Note: the PDK is modified. The flow below ran on ASAP7 with modified .lib files, in which the cells' delays, pin capacitances and power were randomly rescaled. The results are therefore not those of the original ASAP7. The other PDK files (.lef, .gds, wire RC) are unchanged.

## src/rtl/instr_encoder.sv

```systemverilog
// RV32I request encoder (ADD/SUB/ADDI/LW/SW/BEQ) feeding an address-tagged FIFO toward the imem loader.
// Latency: accepted word visible the cycle after acceptance; backpressure via req_ready_o = !full && !clear_i && !rst_i.

module instr_fifo #(
  parameter int WIDTH = 64,
  parameter int DEPTH = 4
) (
  input  logic             clk_i,
  input  logic             rst_i,
  input  logic             clr_i,
  input  logic             push_vld_i,
  input  logic [WIDTH-1:0] push_dat_i,
  input  logic             pop_rdy_i,
  output logic             full_o,
  output logic             empty_o,
  output logic [WIDTH-1:0] head_dat_o
);

  localparam int PTR_W = $clog2(DEPTH);

  logic [PTR_W-1:0] wr_ptr_q, wr_ptr_d;
  logic [PTR_W-1:0] rd_ptr_q, rd_ptr_d;
  logic [PTR_W:0]   cnt_q, cnt_d;
  logic [WIDTH-1:0] mem_q [DEPTH];
  logic [WIDTH-1:0] mem_d [DEPTH];
  logic             push;
  logic             pop;

  assign full_o     = (cnt_q == (PTR_W+1)'(DEPTH));
  assign empty_o    = (cnt_q == '0);
  assign head_dat_o = mem_q[rd_ptr_q];
  assign push       = push_vld_i && !full_o;
  assign pop        = pop_rdy_i && !empty_o;

  always_comb begin
    mem_d    = mem_q;
    wr_ptr_d = wr_ptr_q;
    rd_ptr_d = rd_ptr_q;
    cnt_d    = cnt_q;
    if (clr_i) begin
      wr_ptr_d = '0;
      rd_ptr_d = '0;
      cnt_d    = '0;
    end else begin
      if (push) begin
        mem_d[wr_ptr_q] = push_dat_i;
        wr_ptr_d        = wr_ptr_q + 1'b1;
      end
      if (pop) begin
        rd_ptr_d = rd_ptr_q + 1'b1;
      end
      case ({push, pop})
        2'b10:   cnt_d = cnt_q + 1'b1;
        2'b01:   cnt_d = cnt_q - 1'b1;
        default: cnt_d = cnt_q;
      endcase
    end
  end

  always_ff @(posedge clk_i or posedge rst_i) begin
    if (rst_i) begin
      wr_ptr_q <= '0;
      rd_ptr_q <= '0;
      cnt_q    <= '0;
      mem_q    <= '{default: '0};
    end else begin
      wr_ptr_q <= wr_ptr_d;
      rd_ptr_q <= rd_ptr_d;
      cnt_q    <= cnt_d;
      mem_q    <= mem_d;
    end
  end

endmodule

module instr_encoder #(
  parameter int                DEPTH     = 4,
  parameter int                ADDR_W    = 32,
  parameter logic [ADDR_W-1:0] BASE_ADDR = '0
) (
  input  logic              clk_i,
  input  logic              rst_i,
  input  logic              clear_i,
  input  logic              req_valid_i,
  output logic              req_ready_o,
  input  logic [2:0]        req_op_i,
  input  logic [4:0]        req_rd_i,
  input  logic [4:0]        req_rs1_i,
  input  logic [4:0]        req_rs2_i,
  input  logic [31:0]       req_imm_i,
  output logic              out_valid_o,
  input  logic              out_ready_i,
  output logic [31:0]       out_instr_o,
  output logic [ADDR_W-1:0] out_addr_o,
  output logic              err_o,
  output logic [7:0]        err_cnt_o
);

  typedef enum logic [2:0] {
    OP_ADD  = 3'd0,
    OP_SUB  = 3'd1,
    OP_ADDI = 3'd2,
    OP_LW   = 3'd3,
    OP_SW   = 3'd4,
    OP_BEQ  = 3'd5
  } op_e;

  typedef struct packed {
    logic [ADDR_W-1:0] addr;
    logic [31:0]       instr;
  } entry_t;

  op_e               op;
  logic [31:0]       imm;
  logic [31:0]       enc_dat;
  logic              enc_legal;
  logic              fits12;
  logic              fits13;
  logic              req_acc;
  logic              push_vld;
  logic              reject;
  logic              pop_rdy;
  logic              fifo_full;
  logic              fifo_empty;
  entry_t            push_dat;
  entry_t            head_dat;
  logic [ADDR_W-1:0] addr_q, addr_d;
  logic              err_q, err_d;
  logic [7:0]        err_cnt_q, err_cnt_d;

  assign op  = op_e'(req_op_i);
  assign imm = req_imm_i;

  // Signed range checks: all bits above the sign bit must replicate it.
  assign fits12 = (&imm[31:11]) || !(|imm[31:11]);
  assign fits13 = ((&imm[31:12]) || !(|imm[31:12])) && !imm[0];

  always_comb begin
    enc_dat   = '0;
    enc_legal = 1'b0;
    case (op)
      OP_ADD: begin
        enc_dat   = {7'b0000000, req_rs2_i, req_rs1_i, 3'b000, req_rd_i, 7'b0110011};
        enc_legal = 1'b1;
      end
      OP_SUB: begin
        enc_dat   = {7'b0100000, req_rs2_i, req_rs1_i, 3'b000, req_rd_i, 7'b0110011};
        enc_legal = 1'b1;
      end
      OP_ADDI: begin
        enc_dat   = {imm[11:0], req_rs1_i, 3'b000, req_rd_i, 7'b0010011};
        enc_legal = fits12;
      end
      OP_LW: begin
        enc_dat   = {imm[11:0], req_rs1_i, 3'b010, req_rd_i, 7'b0000011};
        enc_legal = fits12;
      end
      OP_SW: begin
        enc_dat   = {imm[11:5], req_rs2_i, req_rs1_i, 3'b010, imm[4:0], 7'b0100011};
        enc_legal = fits12;
      end
      OP_BEQ: begin
        enc_dat   = {imm[12], imm[10:5], req_rs2_i, req_rs1_i, 3'b000,
                     imm[4:1], imm[11], 7'b1100011};
        enc_legal = fits13;
      end
      default: begin
        enc_dat   = '0;
        enc_legal = 1'b0;
      end
    endcase
  end

  assign req_ready_o = !fifo_full && !clear_i && !rst_i;
  assign req_acc     = req_valid_i && req_ready_o;
  assign push_vld    = req_acc && enc_legal;
  assign reject      = req_acc && !enc_legal;
  assign pop_rdy     = out_valid_o && out_ready_i && !clear_i;

  assign push_dat.addr  = addr_q;
  assign push_dat.instr = enc_dat;

  instr_fifo #(
    .WIDTH ($bits(entry_t)),
    .DEPTH (DEPTH)
  ) u_fifo (
    .clk_i      (clk_i),
    .rst_i      (rst_i),
    .clr_i      (clear_i),
    .push_vld_i (push_vld),
    .push_dat_i (push_dat),
    .pop_rdy_i  (pop_rdy),
    .full_o     (fifo_full),
    .empty_o    (fifo_empty),
    .head_dat_o (head_dat)
  );

  always_comb begin
    addr_d    = addr_q;
    err_d     = 1'b0;
    err_cnt_d = err_cnt_q;
    if (clear_i) begin
      addr_d    = BASE_ADDR;
      err_cnt_d = '0;
    end else begin
      if (push_vld) begin
        addr_d = addr_q + ADDR_W'(4);
      end
      if (reject) begin
        err_d = 1'b1;
        if (err_cnt_q != 8'hFF) begin
          err_cnt_d = err_cnt_q + 8'd1;
        end
      end
    end
  end

  always_ff @(posedge clk_i or posedge rst_i) begin
    if (rst_i) begin
      addr_q    <= BASE_ADDR;
      err_q     <= 1'b0;
      err_cnt_q <= '0;
    end else begin
      addr_q    <= addr_d;
      err_q     <= err_d;
      err_cnt_q <= err_cnt_d;
    end
  end

  // An empty queue shows the address the next accepted word will receive.
  assign out_valid_o = !fifo_empty;
  assign out_instr_o = fifo_empty ? 32'h0 : head_dat.instr;
  assign out_addr_o  = fifo_empty ? addr_q : head_dat.addr;
  assign err_o       = err_q;
  assign err_cnt_o   = err_cnt_q;

endmodule

```

## config.mk

```make
export PLATFORM = asap7
export DESIGN_NAME = instr_encoder
export DESIGN_NICKNAME = d
export VERILOG_FILES = /design/src/rtl/instr_encoder.sv
export SDC_FILE = /design/constraint.sdc
export NUM_CORES = 1
export LEC_CHECK = 0
export BUFFER_PORTS_ARGS = -buffer_cell BUFx2_ASAP7_75t_R
export CORE_ASPECT_RATIO = 1.75
export CORE_UTILIZATION = 58
export CORNER = TC
export CTS_CLUSTER_DIAMETER = 5
export DETAILED_ROUTE_END_ITERATION = 12
export GPL_ROUTABILITY_DRIVEN = 0
export HOLD_SLACK_MARGIN = 3.0
export PLACE_DENSITY = 0.8
export SKIP_LAST_GASP = 1
export SLEW_MARGIN = 10
export SYNTH_ARGS = -nofsm -noshare
export SYNTH_HDL_FRONTEND = slang
export SYNTH_SLANG_ARGS = --single-unit
export TC_NLDM_LIB_FILES = /design/modified/asap7sc7p5t_AO_RVT_TT_nldm_211120.lib /design/modified/asap7sc7p5t_INVBUF_RVT_TT_nldm_220122.lib /design/modified/asap7sc7p5t_OA_RVT_TT_nldm_211120.lib /design/modified/asap7sc7p5t_SIMPLE_RVT_TT_nldm_211120.lib /design/modified/asap7sc7p5t_SEQ_RVT_TT_nldm_220123.lib
```

## constraint.sdc

```tcl
# times in ps, capacitances in fF
create_clock -name clk_i -period 1225 [get_ports clk_i]
set_input_delay 0 -clock clk_i [delete_from_list [all_inputs] [get_ports clk_i]]
set_output_delay 0 -clock clk_i [all_outputs]
set_load 0.5 [all_outputs]
```

## asap7_excerpts/config.mk

```make
# Some lines of asap7/config.mk
# The design's config.mk overrides what is set with ?=.
export DONT_USE_CELLS          = *x1p*_ASAP7* *xp*_ASAP7*
export DONT_USE_CELLS          += SDF* ICG*
export IO_PLACER_H             ?= M4
export IO_PLACER_V             ?= M5
export PLACE_DENSITY ?= 0.60
export MIN_ROUTING_LAYER       ?= M2
export MIN_CLK_ROUTING_LAYER   ?= M4
export MAX_ROUTING_LAYER       ?= M7
```

## asap7_excerpts/tech.lef

```lef
# Some lines of asap7/lef/asap7_tech_1x_201209.lef
LAYER M1
  TYPE ROUTING ;
  DIRECTION VERTICAL ;
  PITCH 0.036 ;
  WIDTH 0.018 ;
END M1
LAYER M2
  TYPE ROUTING ;
  DIRECTION HORIZONTAL ;
  WIDTH 0.018 ;
  PITCH 0.045 0.036 ;
END M2
LAYER M3
  TYPE ROUTING ;
  DIRECTION VERTICAL ;
  PITCH 0.036 ;
  WIDTH 0.018 ;
END M3
LAYER M4
  TYPE ROUTING ;
  DIRECTION HORIZONTAL ;
  PITCH 0.048 ;
  WIDTH 0.024 ;
END M4
LAYER M5
  TYPE ROUTING ;
  DIRECTION VERTICAL ;
  PITCH 0.048 ;
  WIDTH 0.024 ;
END M5
LAYER M6
  TYPE ROUTING ;
  DIRECTION HORIZONTAL ;
  PITCH 0.064 ;
  WIDTH 0.032 ;
END M6
LAYER M7
  TYPE ROUTING ;
  DIRECTION VERTICAL ;
  PITCH 0.064 ;
  WIDTH 0.032 ;
  TYPE ROUTING ;
  DIRECTION VERTICAL ;
END M7
# Some lines of asap7/lef/asap7sc7p5t_28_R_1x_220121a.lef
SITE asap7sc7p5t
  CLASS CORE ;
  SIZE 0.054 BY 0.270 ;
END asap7sc7p5t
```

## asap7_excerpts/setRC.tcl

```tcl
# Some lines of asap7/setRC.tcl
# Resistance in kohm and capacitance in fF, per um of wire. Final timing uses extracted values instead.
set_layer_rc -layer M2 -resistance 4.62311E-02 -capacitance 1.84542E-01
set_layer_rc -layer M3 -resistance 3.63251E-02 -capacitance 1.53955E-01
set_layer_rc -layer M4 -resistance 2.03083E-02 -capacitance 1.89434E-01
set_layer_rc -layer M5 -resistance 1.93005E-02 -capacitance 1.71593E-01
set_layer_rc -layer M6 -resistance 1.18619E-02 -capacitance 1.76146E-01
set_layer_rc -layer M7 -resistance 1.25311E-02 -capacitance 1.47030E-01
set_wire_rc -signal -resistance 3.23151E-02 -capacitance 1.73323E-01
set_wire_rc -clock -resistance 5.13971E-02 -capacitance 1.44549E-01
```

## asap7_excerpts/modified/cells.lib

```liberty
/* Modified .lib (not the original ASAP7 values) */
/* Excerpt of the modified library that the flow read. It holds, for a selection of cell families,
   the type with the most total area after synthesis of run 1. Some cells of the worst setup path
   after layout of run 1 are included. Some of that path's arcs have their delay table, with only
   the index points near the path's slews and loads. The other tables are samples, cut to their
   first index points. Units and nominal conditions, the same in each file, are given once. Other
   cells, attributes and tables are omitted. */
/* /design/modified/asap7sc7p5t_AO_RVT_TT_nldm_211120.lib (modified) */
library (asap7sc7p5t_AO_RVT_TT_nldm_211120) {
  delay_model : table_lookup;
  capacitive_load_unit (1,ff);
  leakage_power_unit : "1pW";
  time_unit : "1ps";
  voltage_unit : "1V";
  input_threshold_pct_fall : 50;
  input_threshold_pct_rise : 50;
  nom_voltage : 0.7;
  output_threshold_pct_fall : 50;
  output_threshold_pct_rise : 50;
  slew_lower_threshold_pct_fall : 10;
  slew_lower_threshold_pct_rise : 10;
  slew_upper_threshold_pct_fall : 90;
  slew_upper_threshold_pct_rise : 90;
  lu_table_template (delay_template_7x7_x1) {
    variable_1 : input_net_transition;
    variable_2 : total_output_net_capacitance;
  }
  cell (AOI21x1_ASAP7_75t_R) {
    area : 0.11664;
    leakage_power () {
      value : 49.514;
    }
    pin (Y) {
      direction : output;
      function : "(!A1 * !B) + (!A2 * !B)";
      timing () {
        related_pin : "A2";
        timing_sense : negative_unate;
        timing_type : combinational;
        cell_rise (delay_template_7x7_x1) {
          index_1 ("10, 20");
          index_2 ("0.72, 1.44");
          values ( \
            "13.0197, 16.2273", \
            "15.8103, 19.2301" \
          );
        }
      }
    }
    pin (A1) {
      direction : input;
      capacitance : 1.55753;
      rise_capacitance : 1.53836;
      fall_capacitance : 1.55753;
    }
    pin (A2) {
      direction : input;
      capacitance : 1.3486;
      rise_capacitance : 1.3486;
      fall_capacitance : 1.34745;
    }
    pin (B) {
      direction : input;
      capacitance : 1.58812;
      rise_capacitance : 1.58812;
      fall_capacitance : 1.58536;
    }
  }
}
/* /design/modified/asap7sc7p5t_INVBUF_RVT_TT_nldm_220122.lib (modified) */
library (asap7sc7p5t_INVBUF_RVT_TT_nldm_211120) {
  lu_table_template (delay_template_7x7_x1) {
    variable_1 : input_net_transition;
    variable_2 : total_output_net_capacitance;
  }
  cell (BUFx2_ASAP7_75t_R) {
    area : 0.0729;
    leakage_power () {
      value : 98.2267;
    }
    pin (Y) {
      direction : output;
      function : "A";
      timing () {
        related_pin : "A";
        timing_sense : positive_unate;
        timing_type : combinational;
        cell_rise (delay_template_7x7_x1) {
          index_1 ("5, 10");
          index_2 ("1.44, 2.88, 5.76");
          values ( \
            "16.2821, 19.47, 25.2144", \
            "17.9913, 21.1121, 26.9619" \
          );
        }
      }
    }
    pin (A) {
      direction : input;
      capacitance : 0.55565;
      rise_capacitance : 0.55565;
      fall_capacitance : 0.555599;
    }
  }
  cell (INVx1_ASAP7_75t_R) {
    area : 0.04374;
    leakage_power () {
      value : 27.6258;
    }
    pin (Y) {
      direction : output;
      function : "!A";
      timing () {
        related_pin : "A";
        timing_sense : negative_unate;
        timing_type : combinational;
        cell_rise (delay_template_7x7_x1) {
          index_1 ("5, 10");
          index_2 ("0.72, 1.44, 2.88");
          values ( \
            "4.48965, 6.39681, 10.1241", \
            "5.65458, 7.55034, 11.2534" \
          );
        }
      }
    }
    pin (A) {
      direction : input;
      capacitance : 0.923693;
      rise_capacitance : 0.923693;
      fall_capacitance : 0.923274;
    }
  }
}
/* /design/modified/asap7sc7p5t_OA_RVT_TT_nldm_211120.lib (modified) */
library (asap7sc7p5t_OA_RVT_TT_nldm_211120) {
  lu_table_template (delay_template_7x7_x1) {
    variable_1 : input_net_transition;
    variable_2 : total_output_net_capacitance;
  }
  cell (OA211x2_ASAP7_75t_R) {
    area : 0.11664;
    leakage_power () {
      value : 83.9764;
    }
    pin (Y) {
      direction : output;
      function : "(A1 * B * C) + (A2 * B * C)";
      timing () {
        related_pin : "A1";
        timing_sense : positive_unate;
        timing_type : combinational;
        cell_rise (delay_template_7x7_x1) {
          index_1 ("5, 10");
          index_2 ("1.44, 2.88, 5.76");
          values ( \
            "25.7887, 29.8929, 36.7451", \
            "27.17, 31.2792, 38.1234" \
          );
        }
      }
    }
    pin (A1) {
      direction : input;
      capacitance : 0.600353;
      rise_capacitance : 0.594241;
      fall_capacitance : 0.600353;
    }
    pin (A2) {
      direction : input;
      capacitance : 0.635797;
      rise_capacitance : 0.635481;
      fall_capacitance : 0.635797;
    }
    pin (B) {
      direction : input;
      capacitance : 0.484389;
      rise_capacitance : 0.484389;
      fall_capacitance : 0.476685;
    }
    pin (C) {
      direction : input;
      capacitance : 0.497478;
      rise_capacitance : 0.497478;
      fall_capacitance : 0.486903;
    }
  }
}
/* /design/modified/asap7sc7p5t_SIMPLE_RVT_TT_nldm_211120.lib (modified) */
library (asap7sc7p5t_SIMPLE_RVT_TT_nldm_211120) {
  lu_table_template (delay_template_7x7_x1) {
    variable_1 : input_net_transition;
    variable_2 : total_output_net_capacitance;
  }
  power_lut_template (power_template_7x7_x1) {
    variable_1 : input_transition_time;
    variable_2 : total_output_net_capacitance;
  }
  cell (AND2x2_ASAP7_75t_R) {
    area : 0.08748;
    leakage_power () {
      value : 86.8759;
    }
    pin (Y) {
      direction : output;
      function : "(A * B)";
      timing () {
        related_pin : "A";
        timing_sense : positive_unate;
        timing_type : combinational;
        cell_rise (delay_template_7x7_x1) {
          index_1 ("5, 10");
          index_2 ("1.44, 2.88, 5.76");
          values ( \
            "15.1086, 17.8946, 22.7351", \
            "16.0504, 18.828, 23.6871" \
          );
        }
      }
      internal_power () {
        related_pin : "B";
        rise_power (power_template_7x7_x1) {
          index_1 ("5, 10, 20");
          index_2 ("1.44, 2.88, 5.76");
          values ( \
            "0.145331, 0.15191, 0.158647", \
            "0.142523, 0.149031, 0.155922", \
            "0.137467, 0.141244, 0.147254" \
          );
        }
      }
    }
    pin (A) {
      direction : input;
      capacitance : 0.507492;
      rise_capacitance : 0.507492;
      fall_capacitance : 0.493608;
    }
    pin (B) {
      direction : input;
      capacitance : 0.552638;
      rise_capacitance : 0.552326;
      fall_capacitance : 0.552638;
    }
  }
  cell (NAND2x1_ASAP7_75t_R) {
    area : 0.08748;
    leakage_power () {
      value : 55.6537;
    }
    pin (Y) {
      direction : output;
      function : "(!A) + (!B)";
      timing () {
        related_pin : "A";
        timing_sense : negative_unate;
        timing_type : combinational;
        cell_rise (delay_template_7x7_x1) {
          index_1 ("5, 10");
          index_2 ("0.72, 1.44");
          values ( \
            "6.64134, 8.53843", \
            "7.7392, 9.69856" \
          );
        }
      }
      internal_power () {
        related_pin : "B";
        rise_power (power_template_7x7_x1) {
          index_1 ("5, 10");
          index_2 ("0.72, 1.44, 2.88");
          values ( \
            "0.211346, 0.219753, 0.226562", \
            "0.203031, 0.209618, 0.217237" \
          );
        }
      }
    }
    pin (A) {
      direction : input;
      capacitance : 1.40606;
      rise_capacitance : 1.40606;
      fall_capacitance : 1.35464;
    }
    pin (B) {
      direction : input;
      capacitance : 1.40627;
      rise_capacitance : 1.40416;
      fall_capacitance : 1.40627;
    }
  }
  cell (NOR2x1_ASAP7_75t_R) {
    area : 0.08748;
    leakage_power () {
      value : 38.5695;
    }
    pin (Y) {
      direction : output;
      function : "(!A * !B)";
      timing () {
        related_pin : "A";
        timing_sense : negative_unate;
        timing_type : combinational;
        cell_rise (delay_template_7x7_x1) {
          index_1 ("5, 10");
          index_2 ("0.72, 1.44, 2.88");
          values ( \
            "8.54645, 11.13, 16.2197", \
            "9.93105, 12.535, 17.6512" \
          );
        }
      }
    }
    pin (A) {
      direction : input;
      capacitance : 1.15156;
      rise_capacitance : 1.1083;
      fall_capacitance : 1.15156;
    }
    pin (B) {
      direction : input;
      capacitance : 1.16976;
      rise_capacitance : 1.16976;
      fall_capacitance : 1.16692;
    }
  }
  cell (OR2x2_ASAP7_75t_R) {
    area : 0.08748;
    leakage_power () {
      value : 118.647;
    }
    pin (Y) {
      direction : output;
      function : "(A) + (B)";
    }
    pin (A) {
      direction : input;
      capacitance : 0.511784;
      rise_capacitance : 0.500413;
      fall_capacitance : 0.511784;
    }
    pin (B) {
      direction : input;
      capacitance : 0.525972;
      rise_capacitance : 0.525972;
      fall_capacitance : 0.524755;
    }
  }
  cell (OR3x1_ASAP7_75t_R) {
    area : 0.08748;
    pin (Y) {
      direction : output;
      function : "(A) + (B) + (C)";
      timing () {
        related_pin : "B";
        timing_sense : positive_unate;
        timing_type : combinational;
        cell_fall (delay_template_7x7_x1) {
          index_1 ("20, 40, 80");
          index_2 ("0.72, 1.44, 2.88");
          values ( \
            "34.682, 38.6996, 45.3461", \
            "39.7, 43.7665, 50.4675", \
            "47.254, 51.5281, 58.4647" \
          );
        }
      }
    }
    pin (A) {
      direction : input;
      capacitance : 0.597424;
      rise_capacitance : 0.597424;
      fall_capacitance : 0.595306;
    }
    pin (B) {
      direction : input;
      capacitance : 0.558593;
      rise_capacitance : 0.54716;
      fall_capacitance : 0.558593;
    }
    pin (C) {
      direction : input;
      capacitance : 0.558881;
      rise_capacitance : 0.546383;
      fall_capacitance : 0.558881;
    }
  }
  cell (OR4x1_ASAP7_75t_R) {
    area : 0.10206;
    pin (Y) {
      direction : output;
      function : "(A) + (B) + (C) + (D)";
      timing () {
        related_pin : "D";
        timing_sense : positive_unate;
        timing_type : combinational;
        cell_fall (delay_template_7x7_x1) {
          index_1 ("10, 20, 40");
          index_2 ("1.44, 2.88, 5.76");
          values ( \
            "46.7519, 54.1416, 66.5202", \
            "48.8635, 56.2523, 68.6231", \
            "52.6718, 60.0233, 72.3902" \
          );
        }
      }
    }
    pin (A) {
      direction : input;
      capacitance : 0.602137;
      rise_capacitance : 0.602137;
      fall_capacitance : 0.598423;
    }
    pin (B) {
      direction : input;
      capacitance : 0.557374;
      rise_capacitance : 0.546485;
      fall_capacitance : 0.557374;
    }
    pin (C) {
      direction : input;
      capacitance : 0.553255;
      rise_capacitance : 0.542399;
      fall_capacitance : 0.553255;
    }
    pin (D) {
      direction : input;
      capacitance : 0.572904;
      rise_capacitance : 0.56034;
      fall_capacitance : 0.572904;
    }
  }
  cell (TIEHIx1_ASAP7_75t_R) {
    area : 0.04374;
    leakage_power () {
      value : 0.412112;
    }
    pin (H) {
      direction : output;
      function : "1";
    }
  }
  cell (XNOR2x2_ASAP7_75t_R) {
    area : 0.16038;
    leakage_power () {
      value : 92.2494;
    }
    pin (Y) {
      direction : output;
      function : "(A * B) + (!A * !B)";
      timing () {
        related_pin : "A";
        timing_sense : positive_unate;
        timing_type : combinational;
        when : "B";
        cell_rise (delay_template_7x7_x1) {
          index_1 ("5, 10, 20");
          index_2 ("1.44, 2.88");
          values ( \
            "13.8533, 16.1913", \
            "14.5838, 16.9214", \
            "16.006, 18.3359" \
          );
        }
      }
    }
    pin (A) {
      direction : input;
      capacitance : 1.30336;
      rise_capacitance : 1.29765;
      fall_capacitance : 1.30336;
    }
    pin (B) {
      direction : input;
      capacitance : 1.26007;
      rise_capacitance : 1.26007;
      fall_capacitance : 1.11993;
    }
  }
}
/* /design/modified/asap7sc7p5t_SEQ_RVT_TT_nldm_220123.lib (modified) */
library (asap7sc7p5t_SEQ_RVT_TT_nldm_220123) {
  lu_table_template (delay_template_7x7) {
    variable_1 : input_net_transition;
    variable_2 : total_output_net_capacitance;
  }
  power_lut_template (passive_power_template_7x1) {
    variable_1 : input_transition_time;
  }
  cell (DFFASRHQNx1_ASAP7_75t_R) {
    area : 0.37908;
    leakage_power () {
      value : 161.591;
    }
    pin (QN) {
      direction : output;
      function : "IQN";
      timing () {
        related_pin : "CLK";
        timing_sense : non_unate;
        timing_type : rising_edge;
        cell_fall (delay_template_7x7) {
          index_1 ("10, 20");
          index_2 ("5.76, 11.52");
          values ( \
            "93.9069, 118.553", \
            "97.741, 122.389" \
          );
        }
      }
    }
    pin (CLK) {
      direction : input;
      capacitance : 0.569366;
      rise_capacitance : 0.569366;
      fall_capacitance : 0.567148;
      internal_power () {
        when : "(!D * !RESETN * !SETN * !QN)";
        rise_power (passive_power_template_7x1) {
          index_1 ("5, 10, 20");
          values ( \
            "0.18958, 0.187517, 0.184052" \
          );
        }
      }
    }
    pin (D) {
      direction : input;
      capacitance : 0.690865;
      rise_capacitance : 0.690865;
      fall_capacitance : 0.687269;
    }
    pin (RESETN) {
      direction : input;
      capacitance : 0.909942;
      rise_capacitance : 0.909942;
      fall_capacitance : 0.906909;
    }
    pin (SETN) {
      direction : input;
      capacitance : 1.32772;
      rise_capacitance : 1.32501;
      fall_capacitance : 1.32772;
    }
    ff (IQN,IQNN) {
      clear : "!SETN";
      clocked_on : "CLK";
      next_state : "!D";
      preset : "!RESETN";
    }
  }
}
```

The following results are with the modified .lib, not the original.
; Cells and area after synthesis of run 1, for the excerpt's cell types
[synth_cell_usage]
columns = cell, count, total_area_um2
row1 = DFFASRHQNx1, 274, 103.868
row2 = AND2x2, 205, 17.933
row3 = NAND2x1, 139, 12.160
row4 = AOI21x1, 100, 11.664
row5 = OA211x2, 94, 10.964
row6 = BUFx2, 130, 9.477
row7 = INVx1, 91, 3.980
row8 = OR2x2, 34, 2.974
row9 = OR4x1, 21, 2.143
row10 = XNOR2x2, 12, 1.925
row11 = OR3x1, 18, 1.575
row12 = NOR2x1, 13, 1.137
row13 = TIEHIx1, 1, 0.044
row14 = other types (19), 368, 41.276
row15 = total, 1500, 221.120

; Cell delays on the worst setup path of the routed design of run 1
; Extracted parasitics: loads include the wires, and delays are computed at the effective capacitance, not at the whole load.
[layout_launch]
kind = register to register
launch_clk_at_ps = 91.7
[layout_arcs]
columns = cell, arc, edges, input_wire_delay_ps, input_transition_ps, fanout, output_load_fF, cell_delay_ps, t_out_ps
row1 = DFFASRHQNx1, CLK->QN, rise->fall, 0.0, 15.0, 9, 11.12, 117.6, 209.3
row2 = OR4x1, A->Y, fall->fall, 1.8, 108.7, 3, 2.14, 69.0, 280.1
row3 = OR3x1, C->Y, fall->fall, 0.2, 29.4, 3, 2.92, 47.5, 327.8
row4 = OR3x2, C->Y, fall->fall, 0.3, 32.5, 6, 5.83, 57.3, 385.4
row5 = OR4x1, B->Y, fall->fall, 0.6, 35.9, 4, 3.33, 59.8, 445.7
row6 = OR2x2, B->Y, fall->fall, 0.8, 39.0, 4, 3.65, 42.4, 488.8
row7 = OR4x1, D->Y, fall->fall, 0.3, 23.9, 4, 4.23, 62.6, 551.8
row8 = OR3x1, B->Y, fall->fall, 0.3, 45.2, 1, 1.46, 44.8, 596.9
row9 = AOI21x1, A2->Y, fall->rise, 0.1, 19.8, 1, 0.91, 16.6, 613.6
[layout_capture]
arrival_ps = 613.7
t_required_ps = 1285.0
path_slack_ps = 671.3

The following results are with the modified .lib, not the original.
==> results of run 1 <==
-- cells by family (layout without fill, tap and decap cells) --
group	Yosys count	after routing	share of synthesized area [%]
flops	274	274	47.0
simple gates	480	480	19.4
buf+inv	246	447	7.11
other cells	2	280	0.0396
compound gates	479	479	25.1
xor+xnor	19	19	1.38
-- state kept, by name, summed over array words and instances, names as in the netlist --
signal	count
u_fifo.cnt_q	3
u_fifo.mem_q	228
u_fifo.wr_ptr_q	2
u_fifo.rd_ptr_q	2
addr_q	30
err_cnt_o	8
err_o	1
-- power by group through the flow --
stage | clock [uW] | sequential [uW] | combinational [uW]
6_report | 292 | 182 | 125
3_5_place_dp | 0 | 186 | 113
2_1_floorplan | 0 | 186 | 92.7
4_1_cts | 292 | 182 | 123
3_3_place_gp | 0 | 185 | 112
5_1_grt | 301 | 183 | 131
-- critical path, cell delays in order, from the launching register on --
cell,delay (ps)
DFFASRHQNx1,118
OR4x1,69
OR3x1,48
OR3x2,57
OR4x1,60
OR2x2,42
OR4x1,63
OR3x1,45
AOI21x1,17
-- cell usage after synthesis (12+ instances only) --
cell type and n:
AOI221x1 12, BUFx3 22, AND3x1 24, AND4x1 14
AOI21x1 100, OAI21x1 13, BUFx2 130, OR4x1 21
AO21x1 86, DFFASRHQNx1 274, INVx1 91, OA21x2 91
NOR2x1 13, XNOR2x2 12, OR3x1 18, OR2x2 34
OA211x2 94, AND2x2 205, NAND2x1 139, AOI22x1 72
-- cell type report --
type | instances | area, um^2 | area share (%)
flip-flops and latches | 274 | 104 | 39.7
multi-input cells | 978 | 101 | 38.7
repair buffers | 308 | 23.8 | 9.10
tie cells | 280 | 12.2 | 4.68
clock buffers | 32 | 9.21 | 3.52
well taps | 190 | 5.54 | 2.12
inverters | 91 | 4.02 | 1.54
clock inverters | 16 | 1.66 | 0.635
-- per-layer routing --
layer	vias up	wire (um)
M1	5730	-
M2	9066	1540
M3	1147	2830
M4	101	572
M5	0	100
M6	0	0
M7	-	0
-- per-stage QoR --
| step | hold WS [ps] | std cells |
|---|---|---|
| final | 5.28 | 2169 |
| after detailed placement | 8.49 | 1956 |
| after global placement | 8.31 | 1956 |
| after floorplan | 20.5 | 1778 |
| after CTS | 3.27 | 2166 |
| after global routing | 3.91 | 2169 |
-- path summary, 6_finish.rpt --
check | from | to | slack [ps] | cells past startpoint
setup / recovery | addr_q[2] | addr_q[28] | 671 | 8
hold / removal | req_rs2_i[3] | u_fifo.mem_q[151] | 5 | 6
setup reg to reg | addr_q[2] | addr_q[28] | 671 | 8
hold reg to reg | u_fifo.mem_q[129] | u_fifo.mem_q[129] | 63 | 1
max in group asynchronous | rst_i | u_fifo.mem_q[38] | 916 | 11
min in group asynchronous | rst_i | u_fifo.mem_q[55] | 6 | 8
==> results.ini, run 1 <==
[run_status]
status = finished clean

[sta]
slew_violations = 0
max_slew.worst_pin.slew_ps = 256
post-route-period-util_pct = 45.2
slew_headroom_pct = 19.9
finalSetupTns_ps = 0
hold_viol = 0
setup_slack_ps = 671
finalClockSkew_ps = 10.8
rsz0062_at_grt = no
max_freq_mhz = 1810
setup_viol = 0
fin_crit_ps = 554

[clock_tree]
cts_buffer_depth = 3
cts_tree = built
htreeDepth = 1
clock_latency_ps = 92
cts_resized = 0
cts-buffers-inserted = 26
path_clk_slew_ps = 15
postCtsSetupBuffers = 0
cts.sinks = 274
clockRootBuffer = BUFx8
cts_hold_buf = 162

[worst_setup_path]
cp-end-kind = flop
crit_path_max_fanout = 9
startpoint_type = flop
path_class = reg2reg
worst_ep_required_time_ps = 1285
cp.arrival_ps = 614

[global_routing]
grtUsagem3_pct = 30.4
grt.busiest_layer = M3
grt_max_degree = 152
m4_usage_pct = 1.88
grt_pass1_wl_mm = 7.95
grt_usage_pct = 13.1
gr-total-overflow = 0
grt_pass1_vias = 15055
grtUsagem2_pct = 28.8

[floorplanning]
die_area_um2 = 466
row_count = 95
die_h_um = 27.8
core-area_um2 = 377
initial_core_util_pct = 58.7
fp.dieW_um = 16.8
ios = 130

[yosys]
synth_area_leader_cell = DFFASRHQNx1
synth_cell_types = 32
netlist.area_leader.share_pct = 47.0
yosys_warnings = 1
async_flop_share_pct = 100
ys_top_cells_by_area = DFFASRHQNx1 (47%), AND2x2 (8.1%), NAND2x1 (5.5%), AOI21x1 (5.3%), OA211x2 (5.0%)
syn_avg_cell_area_um2 = 0.147
synth_area_um2 = 221
ys_seq_area_share_pct = 47.0
synthCells = 1500
ys.flop_type = DFFASRHQNx1
synth-seq-cells = 274

[power_and_ir_drop]
p_int_uw = 376
total_power_uw = 599
worst_ir_drop_vdd_mv = 1.24
combPwrFrac_pct = 20.8
power_frac_seq_pct = 30.4
p_clk_share_pct = 48.8
p_per_area_mw_per_mm2 = 2290
p_sw_share_pct = 37.3
switchingPower_uw = 223
p_leak_uw = 0.126

[layout]
layout_commonest_cell = BUFx2
final_core_util_pct = 69.5
diodes = 0
final_cell_mix = BUFx2 (286), DFFASRHQNx1 (274), TIEHIx1 (274)
post-route-cell-area_um2 = 262
fin_nets = 2014
drive_gt1_share_pct = 40.6
fillerInstances = 1795
syn2layout_area_growth_pct = 18.4

[hold_path]
hold_path_class = in2reg

[place]
port_buffers = 123
post_dp_cell_area_um2 = 238
dp_hpwl_mm = 3.07
place_ws_ps = 612

[detailed_routing]
vias = 16044
drtPass1Iterations = 4
first_iter_violations = 348
wl_per_cell_um = 2.32
drc = 0
postRouteAntennaNets = 0
drt-total-wl_mm = 5.04
avgViaCountPerCell = 7.40

[flow_run]
maxCapViolations = 0

(Power assumes the default switching activity.)
==> run 2: changes to the inputs <==
--- a/config.mk
+++ b/config.mk
@@ -5,6 +5,7 @@
 export SDC_FILE = /design/constraint.sdc
 export NUM_CORES = 1
 export LEC_CHECK = 0
+export ABC_AREA = 1
 export BUFFER_PORTS_ARGS = -buffer_cell BUFx2_ASAP7_75t_R
 export CORE_ASPECT_RATIO = 1.75
 export CORE_UTILIZATION = 58
==> constraint.sdc (replaced) <==
# times in ps, capacitances in fF
create_clock -name clk_i -period 520 [get_ports clk_i]
set_input_delay 0 -clock clk_i [delete_from_list [all_inputs] [get_ports clk_i]]
set_output_delay 0 -clock clk_i [all_outputs]
set_load 0.5 [all_outputs]
The following results are with the modified .lib, not the original.
==> run 2 against run 1 <==
  * Fmax grew 18%
  * Sequential power grew to 2.7 times the previous value
  * Via count shrank 0.80%
  * First-iteration DRC count shrank 15%
  * Combinational power grew to 5.7 times the previous value
  * Utilization shrank 0.85 points
  * Setup slack lost 620 ps
  * Wire length shrank 3.3%
  * Sequential cell count is the same
==> results.ini, run 2 <==
[sta]
max_freq_mhz = 2130  ; +18%
rsz0062_at_grt = no
post-route-period-util_pct = 90.3  ; +45 points
fin_crit_ps = 470  ; -84.1 ps
finalSetupTns_ps = 0  ; unchanged
hold_viol = 0  ; unchanged
slew_violations = 0  ; unchanged
finalClockSkew_ps = 9.90  ; -0.876 ps
setup_viol = 0  ; unchanged
max_slew.worst_pin.slew_ps = 284  ; +27.9 ps
slew_headroom_pct = 11.2  ; -8.7 points

[place]
post_dp_cell_area_um2 = 241  ; +1.3%
dp_hpwl_mm = 3.01  ; -1.8%
dp.cells = 2042  ; +4.4%
port_buffers = 123  ; unchanged

[clock_tree]
postCtsSetupBuffers = 0  ; unchanged
cts.sinks = 274  ; unchanged
htreeDepth = 1  ; unchanged
clockRootBuffer = BUFx8
path_clk_slew_ps = 19  ; +4 ps
cts_buffer_depth = 3  ; unchanged
cts_tree = built
clock_latency_ps = 91  ; about the same
cts_hold_buf = 128  ; -21%
cts_resized = 0  ; unchanged
cts-buffers-inserted = 25  ; -3.8%

[detailed_routing]
highest_layer = M5
first_iter_violations = 296  ; -15%
avgViaCountPerCell = 7.19  ; -2.8%
wl_per_cell_um = 2.20  ; -5.3%
wl_m2_mm = 1.50  ; -2.8%
route.m3.wl_mm = 2.71  ; -4.1%
vias = 15916  ; -0.80%
drt-total-wl_mm = 4.87  ; -3.3%
route.m4.wl_um = 529  ; -7.5%
drc = 0  ; unchanged
drtPass1Iterations = 4  ; unchanged
postRouteAntennaNets = 0  ; unchanged

[yosys]
synth-compound-area-share_pct = 22.1  ; -2.9 points
synth_area_leader_cell = DFFASRHQNx1
ys_top_cells_by_area = DFFASRHQNx1 (47%), NAND2x1 (14%), OA21x2 (10%), AO21x1 (5.5%), AOI21x1 (3.1%)
ys_seq_area_share_pct = 46.6  ; -0.41 points
ys.flop_type = DFFASRHQNx1
synth_comb_area_leader = simple AND/OR/NAND/NOR gates
yosys_warnings = 1  ; unchanged
synth_most_common_cell = NAND2x1
synth-simple-area-share_pct = 23.8  ; +4.4 points
synth.cells.most_frequent = NAND2x1 (357), DFFASRHQNx1 (274), OA21x2 (226)
synthAdderAreaFrac_pct = 0  ; unchanged
synth-seq-cells = 274  ; unchanged
synthCells = 1540  ; +2.7%
async_flop_share_pct = 100  ; unchanged
netlist.area_leader.share_pct = 46.6  ; -0.41 points
synth_cell_types = 37  ; +16%
synth_area_um2 = 223  ; +0.88%
syn_avg_cell_area_um2 = 0.145  ; -1.7%
synth_xor_area_share_pct = 0.431  ; -0.95 points

[global_routing]
grt_pass1_wl_mm = 7.75  ; -2.4%
grt_pass1_vias = 15098  ; +0.29%
grt_usage_pct = 12.5  ; -0.61 points
gr-total-overflow = 0  ; unchanged
grt_max_degree = 114  ; -25%

[power_and_ir_drop]
worst_ir_drop_vdd_mv = 4.81  ; +290%
total_power_uw = 1840  ; +210%
p_per_area_mw_per_mm2 = 7060  ; +210%
p_leak_uw = 0.120  ; -4.6%

[worst_setup_path]
startpoint_type = flop
cp-end-kind = flop
path_class = reg2reg
cp.arrival_ps = 537  ; -76 ps
crit_path_max_fanout = 42  ; +33
worst_ep_required_time_ps = 588  ; -697 ps

[run_status]
status = finished clean

[hold_path]
hold_path_class = in2reg

[floorplanning]
fp.dieW_um = 16.8  ; +0.39%
row_count = 95  ; unchanged
initial_core_util_pct = 58.8  ; +0.083 points
die_h_um = 27.9  ; +0.41%
die_area_um2 = 470  ; +0.80%
core-area_um2 = 380  ; +0.74%
ios = 130  ; unchanged

[layout]
final_cell_mix = NAND2x1 (357), DFFASRHQNx1 (274), TIEHIx1 (274)
regArea_um2 = 104  ; unchanged
multiInputGateArea_um2 = 103  ; +1.9%
fin_nets = 2062  ; +2.4%
drive_gt1_share_pct = 31.9  ; -8.7 points
largest_reg_flops = 228  ; unchanged
layout_commonest_cell = NAND2x1
fillerInstances = 1981  ; +10%
diodes = 0  ; unchanged
post-route-cell-area_um2 = 261  ; -0.50%
syn2layout_area_growth_pct = 16.8
fin_cells = 2214  ; +2.1%
largest_register = u_fifo.mem_q

[flow_run]
maxCapViolations = 0  ; unchanged

==> run 2: logic make-up after synthesis <==
| logic type | Yosys count |
|---|---|
| simple gates | 579 |
| xor+xnor | 6 |
| compound gates | 485 |
| buf+inv | 194 |
| other cells | 2 |
| flops | 274 |
==> run 2: worst paths after layout <==
check | cells past startpoint | from | slack, ps | endpoint
worst max-delay path | 12 | u_fifo.cnt_q[0] | 50 | u_fifo.mem_q[223]
worst min-delay path | 7 | req_valid_i | 4 | addr_q[2]
worst max register to register | 12 | u_fifo.cnt_q[0] | 50 | u_fifo.mem_q[223]
worst min register to register | 1 | u_fifo.mem_q[65] | 64 | u_fifo.mem_q[65]
max in group asynchronous | 8 | rst_i | 328 | u_fifo.mem_q[79]
min in group asynchronous | 7 | rst_i | 10 | u_fifo.mem_q[223]
==> run 2: layout make-up <==
cell class                 instances  area share, %
tie                              280           4.70
multi-input combinational       1070           39.7
tap                              190           2.13
sequential                       274           39.9
clock inverter                    15          0.621
timing repair buffer             281           8.48
inverter                          75           1.35
clock buffer                      29           3.16
==> run 2: through the flow <==
stage | utilization (%) | setup slack [ps] | hold slack [ps]
floorplan | - | 15.5 | 18.0
global placement | 63.6 | 80.7 | 9.04
detailed placement | 63.6 | 73.3 | 8.76
CTS | 68.6 | 54.9 | 3.06
global route | 68.6 | 38.7 | 3.42
finish | 68.6 | 50.4 | 4.19
==> run 2: power by group <==
part / switching [uW] / internal [uW] / total, uW
clock: 312 / 328 / 640
sequential: 60.3 / 423 / 483
combinational: 415 / 300 / 715
total: 788 / 1050 / 1840
==> run 2: critical path: stages, from the launching register on <==
cell         delay [ps]
DFFASRHQNx1          97
AND2x4               30
INVx1                 6
OA211x2              26
AND2x2               19
OAI21x1              47
INVx2                18
AND3x1               42
INVx3                46
BUFx3                56
NAND2x1              13
OA21x2               22
BUFx2                17
==> run 2: metal layers <==
layer  up-vias  GRT usage [%]
M5           0           2.59
M1        5761              -
M7           -              0
M4         101           2.08
M6           0              0
M3        1095           28.7
M2        8959           26.8
